$ cat src/rtl/pc_sequencer_pkg.sv
// Shared types and constants for the program-counter sequencer.
package pc_sequencer_pkg;

    localparam int unsigned PC_W_DEF = 8;

    // Sequencer states: fetching, waiting out memory latency, stopped on double fault.
    typedef enum logic [1:0] {
        RUN    = 2'd0,
        BUBBLE = 2'd1,
        HALT   = 2'd2
    } state_e;

    // Where the next fetch address comes from.
    typedef enum logic [2:0] {
        SEQ  = 3'd0,
        BR   = 3'd1,
        JMP  = 3'd2,
        TRAP = 3'd3,
        ERET = 3'd4
    } pc_src_e;

    // Per-instruction control flags coming from decode and the ALU.
    typedef struct packed {
        logic take_branch;
        logic ovf;
        logic ovf_en;
        logic jump;
        logic eret;
    } flags_t;

endpackage : pc_sequencer_pkg

$ cat src/rtl/pc_sequencer_pc_next_mux.sv
// Priority selection of the next fetch address and the redirect/halt decision.
module pc_next_mux
    import pc_sequencer_pkg::*;
#(
    parameter int unsigned      PC_W        = PC_W_DEF,
    parameter logic [PC_W-1:0]  TRAP_VECTOR = PC_W'(8'hF0)
) (
    input  logic [PC_W-1:0] pc_i,
    input  logic [PC_W-1:0] epc_i,
    input  logic            in_handler_i,
    input  flags_t          flags_i,
    input  logic [PC_W-1:0] branch_offset_i,
    input  logic [PC_W-1:0] jump_target_i,
    output logic [PC_W-1:0] next_pc_c,
    output pc_src_e         src_c,
    output logic            redirect_c,
    output logic            halt_c
);

    logic [PC_W-1:0] seq_pc;
    logic [PC_W-1:0] br_pc;
    logic [PC_W-1:0] eret_pc;

    // Candidate addresses; offset already has PC_W bits so sign extension is implicit in the wrap.
    always_comb begin
        seq_pc  = PC_W'(pc_i + PC_W'(1));
        br_pc   = PC_W'(seq_pc + branch_offset_i);
        eret_pc = PC_W'(epc_i + PC_W'(1));
    end

    // Highest-priority event wins; a trap inside the handler is a double fault.
    always_comb begin
        src_c  = SEQ;
        halt_c = 1'b0;
        if (flags_i.ovf && flags_i.ovf_en && in_handler_i) begin
            halt_c = 1'b1;
        end else if (flags_i.ovf && flags_i.ovf_en) begin
            src_c = TRAP;
        end else if (flags_i.eret && in_handler_i) begin
            src_c = ERET;
        end else if (flags_i.eret) begin
            src_c = SEQ;
        end else if (flags_i.jump) begin
            src_c = JMP;
        end else if (flags_i.take_branch) begin
            src_c = BR;
        end else begin
            src_c = SEQ;
        end
    end

    // Address mux; a halting instruction leaves pc where it is.
    always_comb begin
        next_pc_c = seq_pc;
        if (halt_c) begin
            next_pc_c = pc_i;
        end else begin
            case (src_c)
                SEQ:     next_pc_c = seq_pc;
                BR:      next_pc_c = br_pc;
                JMP:     next_pc_c = jump_target_i;
                TRAP:    next_pc_c = TRAP_VECTOR;
                ERET:    next_pc_c = eret_pc;
                default: next_pc_c = seq_pc;
            endcase
        end
        redirect_c = !halt_c && (src_c != SEQ);
    end

endmodule : pc_next_mux

$ cat src/rtl/pc_sequencer.sv
// Program-counter sequencer: next-pc selection, redirect bubble and exception state.
module pc_sequencer
    import pc_sequencer_pkg::*;
#(
    parameter int unsigned      PC_W         = PC_W_DEF,
    parameter logic [PC_W-1:0]  RESET_VECTOR = PC_W'(8'h00),
    parameter logic [PC_W-1:0]  TRAP_VECTOR  = PC_W'(8'hF0)
) (
    input  logic            clk,
    input  logic            reset,
    input  logic            stall,
    input  logic            take_branch,
    input  logic            ovf,
    input  logic            ovf_en,
    input  logic [PC_W-1:0] branch_offset,
    input  logic            jump,
    input  logic [PC_W-1:0] jump_target,
    input  logic            eret,
    output logic [PC_W-1:0] pc,
    output logic            instr_valid,
    output logic [PC_W-1:0] epc,
    output logic            in_handler,
    output logic            halted
);

    state_e          state_q, state_d;
    logic [PC_W-1:0] pc_q, pc_d;
    logic [PC_W-1:0] epc_q, epc_d;
    logic            in_handler_q, in_handler_d;
    logic            instr_valid_q, instr_valid_d;
    logic            halted_q, halted_d;

    flags_t          flags;
    logic [PC_W-1:0] next_pc_c;
    pc_src_e         src_c;
    logic            redirect_c;
    logic            halt_c;

    assign flags = '{take_branch: take_branch, ovf: ovf, ovf_en: ovf_en,
                     jump: jump, eret: eret};

    pc_next_mux #(
        .PC_W        (PC_W),
        .TRAP_VECTOR (TRAP_VECTOR)
    ) u_pc_next_mux (
        .pc_i            (pc_q),
        .epc_i           (epc_q),
        .in_handler_i    (in_handler_q),
        .flags_i         (flags),
        .branch_offset_i (branch_offset),
        .jump_target_i   (jump_target),
        .next_pc_c       (next_pc_c),
        .src_c           (src_c),
        .redirect_c      (redirect_c),
        .halt_c          (halt_c)
    );

    // State and datapath registers; reset overrides stall and everything else.
    always_ff @(posedge clk) begin
        if (reset) begin
            state_q       <= RUN;
            pc_q          <= RESET_VECTOR;
            epc_q         <= '0;
            in_handler_q  <= 1'b0;
            instr_valid_q <= 1'b1;
            halted_q      <= 1'b0;
        end else begin
            state_q       <= state_d;
            pc_q          <= pc_d;
            epc_q         <= epc_d;
            in_handler_q  <= in_handler_d;
            instr_valid_q <= instr_valid_d;
            halted_q      <= halted_d;
        end
    end

    // Next state: flags only matter in RUN, a bubble lasts one unstalled cycle, HALT is sticky.
    always_comb begin
        state_d = state_q;
        if (!stall) begin
            case (state_q)
                RUN: begin
                    if (halt_c) begin
                        state_d = HALT;
                    end else if (redirect_c) begin
                        state_d = BUBBLE;
                    end
                end
                BUBBLE:  state_d = RUN;
                HALT:    state_d = HALT;
                default: state_d = RUN;
            endcase
        end
    end

    // Datapath updates happen only on an unstalled RUN cycle that does not halt.
    always_comb begin
        pc_d          = pc_q;
        epc_d         = epc_q;
        in_handler_d  = in_handler_q;
        if (!stall && (state_q == RUN) && !halt_c) begin
            pc_d = next_pc_c;
            if (src_c == TRAP) begin
                epc_d        = pc_q;
                in_handler_d = 1'b1;
            end else if (src_c == ERET) begin
                in_handler_d = 1'b0;
            end
        end
        instr_valid_d = (state_d == RUN);
        halted_d      = (state_d == HALT);
    end

    assign pc          = pc_q;
    assign epc         = epc_q;
    assign in_handler  = in_handler_q;
    assign instr_valid = instr_valid_q;
    assign halted      = halted_q;

endmodule : pc_sequencer
$ cat config.mk
export PLATFORM = ihp-sg13g2
export DESIGN_NAME = pc_sequencer
export DESIGN_NICKNAME = d
export VERILOG_FILES = /design/src/rtl/pc_sequencer_pkg.sv /design/src/rtl/pc_sequencer_pc_next_mux.sv /design/src/rtl/pc_sequencer.sv
export SDC_FILE = /design/constraint.sdc
export NUM_CORES = 1
export LEC_CHECK = 0
export BUFFER_PORTS_ARGS = -buffer_cell sg13g2_buf_2
export CORE_MARGIN = 22
export CORE_UTILIZATION = 45
export DETAILED_ROUTE_END_ITERATION = 6
export PLACE_DENSITY = 0.68
export REMOVE_ABC_BUFFERS = 1
export SLEW_MARGIN = 20
export SYNTH_ARGS = -nofsm -noshare
export SYNTH_HDL_FRONTEND = slang
export SYNTH_SLANG_ARGS = --single-unit
$ cat constraint.sdc
create_clock -name clk -period 3.1 [get_ports clk]
set_input_delay 0.31 -clock clk [delete_from_list [all_inputs] [get_ports clk]]
set_output_delay 0.31 -clock clk [all_outputs]
set_load 0.02 [all_outputs]
### Yosys cells after proc, flatten, opt, wreduce, memory -nomap -nowiden

Index checks and enable logic that the tools add are counted.

* register bits after elaboration: 21
* latch bits: 0
* RAM bits: 0
* memory bits (read-only): 0
* bits of input ports: 24
* memories kept: 0

* add/sub/neg operators: 3
* multipliers: 0
* div/mod/pow operators: 0
* $lt $le $gt $ge: 0
* equal/unequal tests: 6
* shifts and indexed selects: 0
* muxes and demuxes: 14
* bitwise gates (word level): 1
* reduce and logical (&&, ||, !) cells: 15

Operators by type and width (number)
* $pmux W8 S4: 1
* $add A8 B1 Y8 const B: 2
* $mux W3: 5
* $add A8 B8 Y8: 1
* $eq A3 B2 Y1 const B: 2
* $logic_and A1 B1 Y1: 6
* $mux W2: 3
* $reduce_and A2 Y1: 3
* $eq A2 B2 Y1 const B: 2
* $logic_not A2 Y1: 2
* $mux W1: 4
* $pmux W2 S2: 1
* $eq A3 B1 Y1 const B: 1
* $eq A3 B3 Y1 const B: 1
* $reduce_bool A3 Y1: 1
* $logic_not A1 Y1: 2
* $reduce_bool A2 Y1: 1
* $not A1 Y1: 1

### Longest topological paths before layout

* depth after elaboration: 13
* gate-level depth with buffers: 7

### Cells and area by module

A second synthesis with hierarchy kept.

* cells, all modules: 282
* area, all modules: 3706.7 um^2

Modules (own cells, without submodules)
* pc_next_mux: times used 1, cells an instance 184, area an instance 1921.3 um^2, seq. area each 0.0 um^2
* pc_sequencer: times used 1, cells an instance 98, area an instance 1785.3 um^2, seq. area each 1028.8 um^2

### Least setup slack after synthesis

No wires, ideal clock.

* path type: flip-flop to flip-flop
* start: reg pc_q[2] (netlist: pc[2])
* end: reg pc_q[7] (netlist: pc[7])
* arrival: 1.102 ns
* required time: 2.979 ns
* path slack: 1.877 ns
* stages on the path, launching flop included: 8
* path through: dfrbpq_1 > buf_8 > nand3_1 > nor2_2 > o21ai_1 > and4_1 > or4_1 > nand4_1

* longest elaborated chain between the ends: 3

Ends and longest elaborated chain
* from (decl): line pc_sequencer.sv:27 `logic [PC_W-1:0] pc_q, pc_d;`
* from (signal assigned): line pc_sequencer.sv:69 `pc_q <= pc_d;`
* $add A8 B1 Y8 (*): line pc_sequencer_pc_next_mux.sv:26 `seq_pc = PC_W'(pc_i + PC_W'(1));`
* $add A8 B8 Y8: line pc_sequencer_pc_next_mux.sv:27 `br_pc = PC_W'(seq_pc + branch_offset_i);`
* $pmux W8 S4 (*): line pc_sequencer_pc_next_mux.sv:58 `case (src_c)`

Mark *: on every way between the ends. The rest lies on a longest branch, timed or not.
A chain may end at the register's enable or synchronous reset.

### Worst setup path in the final report

* start: reg in_handler_q (netlist: in_handler)
* end: reg pc_q[2] (netlist: pc[2])

* longest elaborated chain between the ends: 6

Ends and longest elaborated chain
* from (decl): line pc_sequencer.sv:29 `logic in_handler_q, in_handler_d;`
* from (signal assigned): line pc_sequencer.sv:71 `in_handler_q <= in_handler_d;`
* $logic_and A1 B1 Y1: line pc_sequencer_pc_next_mux.sv:39 `end else if (flags_i.eret && in_handler_i) begin`
* $mux W3: line pc_sequencer_pc_next_mux.sv:39
* $mux W3: line pc_sequencer_pc_next_mux.sv:37 `end else if (flags_i.ovf && flags_i.ovf_en) begin`
* $mux W3: line pc_sequencer_pc_next_mux.sv:35 `if (flags_i.ovf && flags_i.ovf_en && in_handler_i) begin`
* $eq A3 B3 Y1 (tied with other cells): line pc_sequencer_pc_next_mux.sv:58
* $pmux W8 S4: line pc_sequencer_pc_next_mux.sv:58

Several ways; a longest one is shown, not always the timed one.

==> impl_metrics.tcl <==
set metrics [dict create \
    end_kind "flip-flop" \
    ys_ff_latch 21 \
    synth.area.top_cells "dfrbpq_1, o21ai_1, a21oi_1, nand2_1, xnor2_1" \
    drtIter0Drc 59 \
    seq_power_share 0.591 \
    hold_end "halted" \
    die_y_um 128 \
    ys_seq_area_frac 0.323 \
    drcViolationCount 0 \
    setup_tns_ns 0 \
    syn_avg_cell_area_um2 13.6 \
    drt.antenna.violating_nets 0 \
    final-hold-violation-count 0 \
    min_period_ns 1.51 \
    ir_drop_mv 2.18 \
    hpwl_um 5840 \
    crit_fanout 8 \
    start_util 0.456 \
    fin_area_mm2 0.00375 \
    wl_per_cell_um 23.8 \
    arrival_ns 1.55 \
    ys_warn_count 1 \
    drv_cap 0 \
    hold-path-cell-count 1 \
    grt_setup_unrepaired "false" \
    core_mm2 0.00699 \
    rr_startpoint "in_handler" \
    drt_wl_total_um 7220 \
    r2r-end "pc[2]" \
    drive_above_1_share 0.191 \
    cts.sink_count 21 \
    grt_pass1_wl_um 11400 \
    skew_ns 0.00373 \
    fin_crit_sh 0.486 \
    nWellTaps 0 \
    slew_headroom 0.869 \
    switching_share 0.248 \
    cts_buffers 5 \
    cts-htree-levels 2 \
    track_usage 0.0627 \
    hold_class "reg -> reg" \
    n_antenna_cell 0 \
    first_pass_iters 4 \
    cts_resized 0 \
    antenna_found_initial 0 \
    syn_to_final_growth_pct 17.7 \
    clk_pin_slew_ns 0.05 \
    fanout_violations 0 \
    die-area_mm2 0.0164 \
    hp-start "state_q[0]" \
    r2r_slack_ns 1.59 \
    gp_congestion 0.496 \
    grt_pass1_vias 1909 \
    io_buffers 42 \
    synthCells 234 \
    drt-vias-per-instance 5.93 \
    rows 22 \
    synth.most_common_cell "o21ai_1" \
    fp.dieW_um 128 \
    clockPowerShare 0.190 \
    yosysTopAreaCell "dfrbpq_1" \
    power_mw 0.672 \
    io_pins 43 \
    netlist_area_mm2 0.00319 \
    setup_viol_count_final 0 \
    cts_tree "done" \
    fillers 450 \
    status "finished, final reports clean" \
    globalRouteOverflowTotal 0 \
    crit_required_ns 3.15 \
    ys_top_cells_by_count "o21ai_1, nand2_1, a21oi_1, dfrbpq_1, nor2_1" \
    postCtsSetupRepairBufs 0 \
    startpoint_type "flip-flop" \
    grt_max_degree 9 \
    finalMaxSlewViolations 0 \
    clockBufferDepth 2 \
    power_density_mw_per_mm2 179 \
    crit_type "reg -> reg" \
    switching_power_mw 0.167 \
    vias 1798 \
    yosys.area.top_type_share 0.323 \
    finish.net_count 326 \
    clk_latency_ns 0.19 \
    leakagePower_nw 210 \
    hold_buffers 0 \
    r2r_cells 7 \
    place_area_mm2 0.00366 \
    p_comb_frac 0.220 \
    p_int_mw 0.505 \
    tightestPinTransition_ns 0.329 \
    timing.fmax_mhz 664 \
    ctsRootBufferMaster "buf_4" \
    synth_ff_type "dfrbpq_1" \
    yosysUniqueCellTypes 33 \
]
-- state kept, by name (all words and copies together), names as in the netlist --
signal	count
epc	8
halted	1
in_handler	1
instr_valid	1
pc	8
state_q	2
-- power groups by stage --
stage	Combinational [mW]	Clock, mW	Sequential (mW)
after floorplan	0.0801	0	0.413
after global placement	0.145	0	0.402
after detailed placement	0.146	0	0.402
after CTS	0.147	0.132	0.397
after global routing	0.164	0.141	0.399
final	0.148	0.128	0.397
-- placed cells by master, fill, tap and decap left out, drive strengths merged --
cell / n
a221oi: 9
nand3: 10
dfrbpq: 21
or2: 2
or3: 3
inv: 12
nand2: 27
xor2: 11
and2: 4
nand2b: 3
xnor2: 12
a22oi: 1
nor4: 2
or4: 1
tiehi: 21
and4: 3
nor2b: 2
nor3: 9
nand4: 5
a21oi: 22
a21o: 9
nor2: 21
o21ai: 32
buf: 56
and3: 5
-- cell type report --
class / count / area, µm² / share of cell area
clock buffers: 5 / 72.6 / 0.0193
clock inverters: 3 / 16.3 / 0.00435
inverters: 9 / 49.0 / 0.0131
multi-input cells: 193 / 1990 / 0.529
flip-flops and latches: 21 / 1030 / 0.274
tie cells: 21 / 152 / 0.0406
repair buffers: 51 / 446 / 0.119
-- metal layers --
metal,global-route usage,wire (µm)
Metal2,0.165,4010
Metal5,0,0
Metal3,0.0947,3020
Metal4,0,181
-- kinds of logic after synthesis --
| logic type | synth area share |
|---|---|
| and+or+nand+nor | 0.285 |
| AOI/OAI and AO/OA | 0.234 |
| xor gates and xnor gates | 0.105 |
| DFF | 0.323 |
| buffers and inverters | 0.0518 |
| other | 0.00228 |
-- worst max-delay path by stage --
stage | from | end | slack (ns) | depth (start not counted)
floorplan | pc[0] | pc[7] | 1.85 | 6
global placement | eret | pc[6] | 1.55 | 7
detailed placement | eret | pc[6] | 1.54 | 7
CTS | in_handler | pc[6] | 1.62 | 7
global route | in_handler | pc[2] | 1.49 | 7
finish | in_handler | pc[2] | 1.59 | 7
-- worst max-delay path, cell delays in order (launching register included) --
cell,delay [ns]
dfrbpq_1,0.27
buf_1,0.20
nand3_1,0.29
nand2_1,0.19
a221oi_1,0.07
o21ai_1,0.08
o21ai_1,0.09
a221oi_1,0.17
-- per-stage QoR --
step | hold WS (ns) | cells | worst slack (ns) | util
after global routing | 0.312 | 303 | 1.49 | 0.537
after detailed placement | 0.306 | 295 | 1.54 | 0.524
after floorplan | 0.269 | 244 | 1.85 | -
after CTS | 0.312 | 303 | 1.62 | 0.537
after global placement | 0.297 | 295 | 1.55 | 0.524
final | 0.313 | 303 | 1.59 | 0.537
No activity file was read; power rests on OpenSTA's default activity.
